`config.mk`:
```
export PLATFORM = ihp-sg13g2
export DESIGN_NAME = mc_ctrl_fsm_flat
export DESIGN_NICKNAME = d
export VERILOG_FILES = /design/src/rtl/mc_ctrl_fsm_pkg.sv /design/src/rtl/mc_ctrl_fsm_if.sv /design/src/rtl/mc_op_class.sv /design/src/rtl/mc_ctrl_fsm.sv /design/src/flat_wrapper.sv
export SDC_FILE = /design/constraint.sdc
export NUM_CORES = 1
export LEC_CHECK = 0
export ABC_AREA = 1
export BUFFER_PORTS_ARGS = -buffer_cell sg13g2_buf_2
export CAP_MARGIN = 20
export CORE_AREA = 17 17 80 83
export DETAILED_ROUTE_END_ITERATION = 8
export DIE_AREA = 0 0 97 100
export PLACE_DENSITY = 0.55
export SETUP_SLACK_MARGIN = 0.15
export SLEW_MARGIN = 40
export SYNTH_ARGS = -nofsm -noshare
export SYNTH_HDL_FRONTEND = slang
export SYNTH_SLANG_ARGS = --single-unit
```
`constraint.sdc`:
```
create_clock -name clk -period 0.8 [get_ports clk]
set_input_delay 0.16 -clock clk [delete_from_list [all_inputs] [get_ports clk]]
set_output_delay 0.16 -clock clk [all_outputs]
set_load 0.005 [all_outputs]
```
`src/rtl/mc_ctrl_fsm_pkg.sv`:
```
// Shared constants for the multicycle controller:
// opcodes, functs, state codes and datapath mux selects.
package mc_ctrl_fsm_pkg;

  localparam logic [5:0] OP_R      = 6'h00;
  localparam logic [5:0] OP_REGIMM = 6'h01;
  localparam logic [5:0] OP_J      = 6'h02;
  localparam logic [5:0] OP_JAL    = 6'h03;
  localparam logic [5:0] OP_BEQ    = 6'h04;
  localparam logic [5:0] OP_BNE    = 6'h05;
  localparam logic [5:0] OP_BLEZ   = 6'h06;
  localparam logic [5:0] OP_BGTZ   = 6'h07;
  localparam logic [5:0] OP_ADDI   = 6'h08;
  localparam logic [5:0] OP_ADDIU  = 6'h09;
  localparam logic [5:0] OP_SLTI   = 6'h0a;
  localparam logic [5:0] OP_SLTIU  = 6'h0b;
  localparam logic [5:0] OP_ANDI   = 6'h0c;
  localparam logic [5:0] OP_ORI    = 6'h0d;
  localparam logic [5:0] OP_XORI   = 6'h0e;
  localparam logic [5:0] OP_LUI    = 6'h0f;
  localparam logic [5:0] OP_LB     = 6'h20;
  localparam logic [5:0] OP_LH     = 6'h21;
  localparam logic [5:0] OP_LW     = 6'h23;
  localparam logic [5:0] OP_LBU    = 6'h24;
  localparam logic [5:0] OP_LHU    = 6'h25;
  localparam logic [5:0] OP_SB     = 6'h28;
  localparam logic [5:0] OP_SH     = 6'h29;
  localparam logic [5:0] OP_SW     = 6'h2b;

  localparam logic [5:0] FN_JR   = 6'b001000;
  localparam logic [5:0] FN_JALR = 6'b001001;

  typedef enum logic [3:0] {
    S_FETCH    = 4'd0,
    S_DECODE   = 4'd1,
    S_MEM_ADDR = 4'd2,
    S_MEM_RD   = 4'd3,
    S_MEM_WB   = 4'd4,
    S_MEM_WR   = 4'd5,
    S_R_EXEC   = 4'd6,
    S_ALU_WB   = 4'd7,
    S_BRANCH   = 4'd8,
    S_JUMP     = 4'd9,
    S_I_EXEC   = 4'd10,
    S_I_WB     = 4'd11,
    S_JUMP_REG = 4'd12,
    S_ILLEGAL  = 4'd13
  } state_e;

  typedef enum logic [2:0] {
    OC_R, OC_RJ, OC_I, OC_LOAD,
    OC_STORE, OC_BR, OC_J, OC_ILL
  } op_class_e;

  localparam logic [1:0] SRCA_PC   = 2'b00;
  localparam logic [1:0] SRCA_RS   = 2'b01;
  localparam logic [1:0] SRCB_FOUR = 2'b01;
  localparam logic [1:0] SRCB_IMM  = 2'b10;
  localparam logic [1:0] SRCB_BOFF = 2'b11;
  localparam logic [1:0] PCS_BR    = 2'b01;
  localparam logic [1:0] PCS_JUMP  = 2'b10;
  localparam logic [1:0] PCS_REG   = 2'b11;
  localparam logic [1:0] M2R_MEM   = 2'b01;
  localparam logic [1:0] M2R_PC    = 2'b10;
  localparam logic [1:0] RDST_RT   = 2'b00;
  localparam logic [1:0] RDST_RD   = 2'b01;
  localparam logic [1:0] RDST_RA   = 2'b10;
  localparam logic [1:0] ALU_SUB   = 2'b01;
  localparam logic [1:0] ALU_FUNCT = 2'b10;
  localparam logic [1:0] ALU_IMM   = 2'b11;

  typedef struct packed {
    logic       pc_write_cond;
    logic       pc_write;
    logic       mem_read;
    logic       mem_write;
    logic       ir_write;
    logic       reg_write;
    logic       illegal_op;
    logic [1:0] pc_source;
    logic [1:0] mem_to_reg;
    logic [1:0] reg_dst;
    logic [1:0] alu_src_a;
    logic [1:0] alu_src_b;
    logic [1:0] alu_ctrl_op;
  } ctrl_t;

endpackage

```
`src/rtl/mc_ctrl_fsm_if.sv`:
```
// Instruction/memory inputs and datapath
// controls of the multicycle controller.
interface mc_ctrl_fsm_if;
  logic [5:0] op;
  logic [5:0] funct;
  logic       mem_ready;
  logic       pc_write_cond;
  logic       pc_write;
  logic       mem_read;
  logic       mem_write;
  logic       ir_write;
  logic       reg_write;
  logic       illegal_op;
  logic [1:0] pc_source;
  logic [1:0] mem_to_reg;
  logic [1:0] reg_dst;
  logic [1:0] alu_src_a;
  logic [1:0] alu_src_b;
  logic [1:0] alu_ctrl_op;
  logic [3:0] state;

  modport master (
    output op, funct, mem_ready,
    input  pc_write_cond, pc_write, mem_read,
    input  mem_write, ir_write, reg_write,
    input  illegal_op, pc_source, mem_to_reg,
    input  reg_dst, alu_src_a, alu_src_b,
    input  alu_ctrl_op, state
  );

  modport slave (
    input  op, funct, mem_ready,
    output pc_write_cond, pc_write, mem_read,
    output mem_write, ir_write, reg_write,
    output illegal_op, pc_source, mem_to_reg,
    output reg_dst, alu_src_a, alu_src_b,
    output alu_ctrl_op, state
  );
endinterface

```
`src/rtl/mc_op_class.sv`:
```
// Opcode classifier: maps op/funct to the
// instruction class that steers DECODE.
module mc_op_class
  import mc_ctrl_fsm_pkg::*;
(
  input  logic [5:0] op_i,
  input  logic [5:0] funct_i,
  output op_class_e  class_o
);

  // Pure lookup; unknown opcodes fall to OC_ILL
  always_comb begin
    class_o = OC_ILL;
    case (op_i)
      OP_R: begin
        if (funct_i == FN_JR || funct_i == FN_JALR)
          class_o = OC_RJ;
        else
          class_o = OC_R;
      end
      OP_ADDI, OP_ADDIU, OP_ANDI, OP_ORI,
      OP_XORI, OP_LUI, OP_SLTI, OP_SLTIU:
        class_o = OC_I;
      OP_LB, OP_LBU, OP_LH, OP_LHU, OP_LW:
        class_o = OC_LOAD;
      OP_SB, OP_SH, OP_SW:
        class_o = OC_STORE;
      OP_BEQ, OP_BNE, OP_BLEZ, OP_BGTZ, OP_REGIMM:
        class_o = OC_BR;
      OP_J, OP_JAL:
        class_o = OC_J;
      default:
        class_o = OC_ILL;
    endcase
  end

endmodule

```
`src/rtl/mc_ctrl_fsm.sv`:
```
// Multicycle MIPS-style control FSM: state register
// plus state/op decode into datapath strobes and selects.
module mc_ctrl_fsm
  import mc_ctrl_fsm_pkg::*;
#(
  parameter int unsigned USE_READY = 1
) (
  input logic          clk,
  input logic          rst_n,
  mc_ctrl_fsm_if.slave bus
);

  state_e    state_q, state_d;
  op_class_e cls;
  ctrl_t     c_d, c;
  logic      g;

  assign g = (USE_READY != 0) ? bus.mem_ready : 1'b1;

  mc_op_class u_op_class (
    .op_i    (bus.op),
    .funct_i (bus.funct),
    .class_o (cls)
  );

  // State register; only storage in the block
  always_ff @(posedge clk or negedge rst_n) begin
    if (!rst_n) state_q <= S_FETCH;
    else        state_q <= state_d;
  end

  // Next-state and output decode
  always_comb begin
    state_d = S_FETCH;
    c_d     = '0;
    case (state_q)
      S_FETCH: begin
        c_d.mem_read  = 1'b1;
        c_d.alu_src_b = SRCB_FOUR;
        c_d.ir_write  = g;
        c_d.pc_write  = g;
        state_d = g ? S_DECODE : S_FETCH;
      end
      S_DECODE: begin
        c_d.alu_src_b = SRCB_BOFF;
        case (cls)
          OC_RJ:    state_d = S_JUMP_REG;
          OC_R:     state_d = S_R_EXEC;
          OC_I:     state_d = S_I_EXEC;
          OC_LOAD:  state_d = S_MEM_ADDR;
          OC_STORE: state_d = S_MEM_ADDR;
          OC_BR:    state_d = S_BRANCH;
          OC_J:     state_d = S_JUMP;
          default:  state_d = S_ILLEGAL;
        endcase
      end
      S_MEM_ADDR: begin
        c_d.alu_src_a = SRCA_RS;
        c_d.alu_src_b = SRCB_IMM;
        state_d = (cls == OC_STORE) ? S_MEM_WR
                                    : S_MEM_RD;
      end
      S_MEM_RD: begin
        c_d.mem_read  = 1'b1;
        c_d.alu_src_a = SRCA_RS;
        c_d.alu_src_b = SRCB_IMM;
        state_d = g ? S_MEM_WB : S_MEM_RD;
      end
      S_MEM_WB: begin
        c_d.reg_write  = 1'b1;
        c_d.mem_to_reg = M2R_MEM;
        c_d.reg_dst    = RDST_RT;
      end
      S_MEM_WR: begin
        c_d.mem_write = 1'b1;
        c_d.alu_src_a = SRCA_RS;
        c_d.alu_src_b = SRCB_IMM;
        state_d = g ? S_FETCH : S_MEM_WR;
      end
      S_R_EXEC: begin
        c_d.alu_src_a   = SRCA_RS;
        c_d.alu_ctrl_op = ALU_FUNCT;
        state_d = S_ALU_WB;
      end
      S_ALU_WB: begin
        c_d.reg_write = 1'b1;
        c_d.reg_dst   = RDST_RD;
      end
      S_BRANCH: begin
        c_d.alu_src_a     = SRCA_RS;
        c_d.alu_ctrl_op   = ALU_SUB;
        c_d.pc_source     = PCS_BR;
        c_d.pc_write_cond = 1'b1;
      end
      S_JUMP: begin
        c_d.pc_source = PCS_JUMP;
        c_d.pc_write  = 1'b1;
        if (bus.op == OP_JAL) begin
          c_d.reg_write  = 1'b1;
          c_d.reg_dst    = RDST_RA;
          c_d.mem_to_reg = M2R_PC;
        end
      end
      S_I_EXEC: begin
        c_d.alu_src_a   = SRCA_RS;
        c_d.alu_src_b   = SRCB_IMM;
        c_d.alu_ctrl_op = ALU_IMM;
        state_d = S_I_WB;
      end
      S_I_WB: begin
        c_d.reg_write = 1'b1;
        c_d.reg_dst   = RDST_RT;
      end
      S_JUMP_REG: begin
        c_d.pc_source = PCS_REG;
        c_d.pc_write  = 1'b1;
        if (bus.funct == FN_JALR) begin
          c_d.reg_write  = 1'b1;
          c_d.reg_dst    = RDST_RD;
          c_d.mem_to_reg = M2R_PC;
        end
      end
      S_ILLEGAL: begin
        c_d.illegal_op = 1'b1;
      end
      default: begin
        state_d = S_FETCH;
      end
    endcase
  end

  // Reset kills every strobe at once, even mid-cycle
  assign c = rst_n ? c_d : '0;

  assign bus.pc_write_cond = c.pc_write_cond;
  assign bus.pc_write      = c.pc_write;
  assign bus.mem_read      = c.mem_read;
  assign bus.mem_write     = c.mem_write;
  assign bus.ir_write      = c.ir_write;
  assign bus.reg_write     = c.reg_write;
  assign bus.illegal_op    = c.illegal_op;
  assign bus.pc_source     = c.pc_source;
  assign bus.mem_to_reg    = c.mem_to_reg;
  assign bus.reg_dst       = c.reg_dst;
  assign bus.alu_src_a     = c.alu_src_a;
  assign bus.alu_src_b     = c.alu_src_b;
  assign bus.alu_ctrl_op   = c.alu_ctrl_op;
  assign bus.state         = state_q;

endmodule

```
`src/flat_wrapper.sv`:
```
// flat-port wrapper written by rule: the top's interface ports become plain ports
module mc_ctrl_fsm_flat import mc_ctrl_fsm_pkg::*;
#(
  parameter int unsigned USE_READY = 1
)
  (clk, rst_n, bus_op, bus_funct, bus_mem_ready, bus_pc_write_cond, bus_pc_write, bus_mem_read, bus_mem_write, bus_ir_write, bus_reg_write, bus_illegal_op, bus_pc_source, bus_mem_to_reg, bus_reg_dst, bus_alu_src_a, bus_alu_src_b, bus_alu_ctrl_op, bus_state);
  mc_ctrl_fsm_if bus_i ();
  input logic clk;
  input logic rst_n;
  input wire logic [$bits(bus_i.op)-1:0] bus_op;
  input wire logic [$bits(bus_i.funct)-1:0] bus_funct;
  input wire logic [$bits(bus_i.mem_ready)-1:0] bus_mem_ready;
  output wire logic [$bits(bus_i.pc_write_cond)-1:0] bus_pc_write_cond;
  output wire logic [$bits(bus_i.pc_write)-1:0] bus_pc_write;
  output wire logic [$bits(bus_i.mem_read)-1:0] bus_mem_read;
  output wire logic [$bits(bus_i.mem_write)-1:0] bus_mem_write;
  output wire logic [$bits(bus_i.ir_write)-1:0] bus_ir_write;
  output wire logic [$bits(bus_i.reg_write)-1:0] bus_reg_write;
  output wire logic [$bits(bus_i.illegal_op)-1:0] bus_illegal_op;
  output wire logic [$bits(bus_i.pc_source)-1:0] bus_pc_source;
  output wire logic [$bits(bus_i.mem_to_reg)-1:0] bus_mem_to_reg;
  output wire logic [$bits(bus_i.reg_dst)-1:0] bus_reg_dst;
  output wire logic [$bits(bus_i.alu_src_a)-1:0] bus_alu_src_a;
  output wire logic [$bits(bus_i.alu_src_b)-1:0] bus_alu_src_b;
  output wire logic [$bits(bus_i.alu_ctrl_op)-1:0] bus_alu_ctrl_op;
  output wire logic [$bits(bus_i.state)-1:0] bus_state;
  assign bus_i.op = bus_op;
  assign bus_i.funct = bus_funct;
  assign bus_i.mem_ready = bus_mem_ready;
  assign bus_pc_write_cond = bus_i.pc_write_cond;
  assign bus_pc_write = bus_i.pc_write;
  assign bus_mem_read = bus_i.mem_read;
  assign bus_mem_write = bus_i.mem_write;
  assign bus_ir_write = bus_i.ir_write;
  assign bus_reg_write = bus_i.reg_write;
  assign bus_illegal_op = bus_i.illegal_op;
  assign bus_pc_source = bus_i.pc_source;
  assign bus_mem_to_reg = bus_i.mem_to_reg;
  assign bus_reg_dst = bus_i.reg_dst;
  assign bus_alu_src_a = bus_i.alu_src_a;
  assign bus_alu_src_b = bus_i.alu_src_b;
  assign bus_alu_ctrl_op = bus_i.alu_ctrl_op;
  assign bus_state = bus_i.state;
  mc_ctrl_fsm #(.USE_READY(USE_READY)) u_core (.clk(clk), .rst_n(rst_n), .bus(bus_i));
endmodule
```
==> impl_metrics.env <==
export IMPL_h_tree_depth=1
export IMPL_synth_seq_area_share_pct=18.15
export IMPL_dieArea_um2=9700
export IMPL_drv_slew=0
export IMPL_cts_made_buffers=3
export IMPL_start_kind="register"
export IMPL_clock_skew_ns=0.001951
export IMPL_status="complete, but fails checks"
export IMPL_fp_coreArea_um2=3774
export IMPL_powerDensity_nw_per_um2=1046
export IMPL_yosysWarnings=1
export IMPL_setup_viol=22
export IMPL_grt_max_degree=9
export IMPL_hp_class="primary input to register"
export IMPL_viasPerCell=4.628
export IMPL_syn_mean_instance_area_um2=9.554
export IMPL_fmax_ghz=0.9402
export IMPL_antenna_found_initial=0
export IMPL_path_class="register to primary output"
export IMPL_whs_endpoint="u_core.bus.state[2]"
export IMPL_grt_use_total_pct=5.304
export IMPL_dp_cells=191
export IMPL_routed_wl_mm=3.730
export IMPL_finalHoldViolations=0
export IMPL_layout_common_cells="buf_2 (47), buf_1 (40), nor2_2 (12), nand2_1 (12), inv_1 (11)"
export IMPL_nets=224
export IMPL_rows=16
export IMPL_fin_crit_ns=1.064
export IMPL_final_common_cell="buf_2"
export IMPL_regToRegSetupSlack_ns=-0.21
export IMPL_clk_path_buf_depth=2
export IMPL_clkSlewWorstSetupHoldPaths_ns=0.03
export IMPL_stdcell_count=207
export IMPL_clockRootBuffer="buf_2"
export IMPL_drv_fanout=0
export IMPL_boundaryPins=38
export IMPL_slew_headroom_pct=92.41
export IMPL_maxCapViolCount=0
export IMPL_start_util_pct=28.61
export IMPL_die_w_um=97
export IMPL_synthesis_area_um2=1080
export IMPL_initialDrtViolationCount=88
export IMPL_crit_path_max_fanout=4
export IMPL_synth_top_area_cell="dfrbpq_1"
export IMPL_hold_worst_slack_ns=0.3635
export IMPL_cp_required_ns=0.64
export IMPL_gp_congestion=0.4798
export IMPL_tapCellCount=0
export IMPL_ant_nets=0
export IMPL_place_area_um2=1796
export IMPL_grt_pass1_vias=978
export IMPL_synth_nets=128
export IMPL_cp_arrival_ns=0.90
export IMPL_violations="negative setup slack"
export IMPL_timing_rr_end="u_core.bus.state[0]"
export IMPL_routedWlPerCell_um=18.02
export IMPL_rsz0062_at_grt="true"
export IMPL_tightest_slew_ns=0.1902
export IMPL_grt_pass1_wl_mm=5.781
export IMPL_setup_ws_ns=-0.2636
export IMPL_syn_inst=113
export IMPL_synth_cell_types=21
export IMPL_fin_util_pct=56.44
export IMPL_yosysTopAreaCellShare_pct=18.15
export IMPL_cts_tree="done"
export IMPL_setup_tns_ns=-4.085
export IMPL_nFillCells=256
export IMPL_clock_sinks=4
export IMPL_io_buffers=36
export IMPL_largest_register_ffs=4
export IMPL_dp_hpwl_mm=2.960
export IMPL_gr_total_overflow=0
export IMPL_firstDrtPassIters=4
export IMPL_timing_final_crit_share_pct=132.9
export IMPL_clock_latency_ns=0.13
export IMPL_critPathCaptureType="primary output"
export IMPL_die_h_um=100
export IMPL_r2r_start="u_core.bus.state[0]"
export IMPL_rr_worst_depth=10
export IMPL_vias=958
export IMPL_drive_gt1_share_pct=50.24
export IMPL_drc=0
export IMPL_final_cell_area_um2=2130
export IMPL_synth_area_leaders="dfrbpq_1 (18%), nand2_1 (14%), nor2_1 (11%)"
export IMPL_hp_start="bus_mem_ready"
export IMPL_diodes=0
export IMPL_ir_drop_mv=13.31
export IMPL_min_path_cells=4
export IMPL_ys_ff_latch=4
export IMPL_leakage_nw=112.8
export IMPL_area_delta_synth_final_pct=97.31
area by class of cell:
| class | instances | area, um2 | area share (%) |
|---|---|---|---|
| Clock buffer | 3 | 27.22 | 1.278 |
| Inverter | 22 | 161.5 | 7.581 |
| Multi-Input combinational cell | 85 | 861.8 | 40.46 |
| Sequential cell | 4 | 203.2 | 9.540 |
| Tie cell | 1 | 7.258 | 0.3407 |
| Timing Repair Buffer | 92 | 869.1 | 40.80 |
layer usage:
| metal | wire (um) | global-route usage (%) | vias to the layer above |
|---|---|---|---|
| Metal1 | - | - | 549 |
| Metal2 | 2296 | 15.29 | 401 |
| Metal3 | 1417 | 7.178 | 8 |
| Metal4 | 15 | 0 | 0 |
| Metal5 | 0 | 0 | - |
report_power, final:
group | total [mW] | switching, mW | internal (mW)
Combinational | 1.64 | 0.803 | 0.840
Clock | 0.122 | 0.0487 | 0.0730
Sequential | 0.463 | 0.0585 | 0.404
Total | 2.23 | 0.910 | 1.32
how the worst max path moves through the flow:
| stage | from | to | slack (ns) | cells past startpoint |
|---|---|---|---|---|
| after global routing | u_core.bus.state[0] | bus_reg_dst[0] | -0.33 | 6 |
| after global placement | bus_funct[2] | bus_reg_dst[0] | -0.13 | 7 |
| after CTS | u_core.bus.state[0] | bus_reg_dst[0] | -0.26 | 6 |
| after floorplan | u_core.bus.state[0] | bus_reg_dst[0] | -0.005 | 5 |
| after detailed placement | bus_op[5] | u_core.bus.state[1] | -0.15 | 9 |
| final | u_core.bus.state[0] | bus_reg_dst[0] | -0.26 | 6 |
repair_timing:
action / in CTS / in global routing
resized for setup: 24 / 13
endpoints found under the setup margin: 25 / 25
setup buffers: 7 / 6
endpoints found under the hold margin: 0 / 0
hold buffers: 0 / 0
pin swaps: 13 / 8
metrics by stage:
stage	total power [mW]	worst slack, ns
6_report	2.228	-0.2636
5_1_grt	2.401	-0.3270
4_1_cts	2.018	-0.2634
3_5_place_dp	1.634	-0.1498
3_3_place_gp	1.622	-0.1314
2_1_floorplan	1.034	-0.005455
worst max-delay path: stages, from the launching register on:
cell,delay [ns]
dfrbpq_2,0.20
nor2_2,0.12
inv_4,0.04
nor3_2,0.08
nand4_1,0.16
o21ai_1,0.07
buf_2,0.10
synth_stat cells, drive strengths merged:
master / n
nor3: 10
inv: 22
nand3: 9
buf: 1
a22oi: 1
o21ai: 5
nand2b: 5
a21oi: 4
nand2: 22
nand3b: 2
nor4: 1
dfrbpq: 4
tielo: 1
nor2: 21
nor2b: 4
nand4: 1
cell families after synthesis:
group | count (synthesis) | share of synthesized area, %
compound gates | 10 | 8.568
buf+inv | 23 | 13.45
flops | 4 | 18.15
other cells | 1 | 0.6723
simple gates | 75 | 59.16
Power figures use the tool's default switching activity.
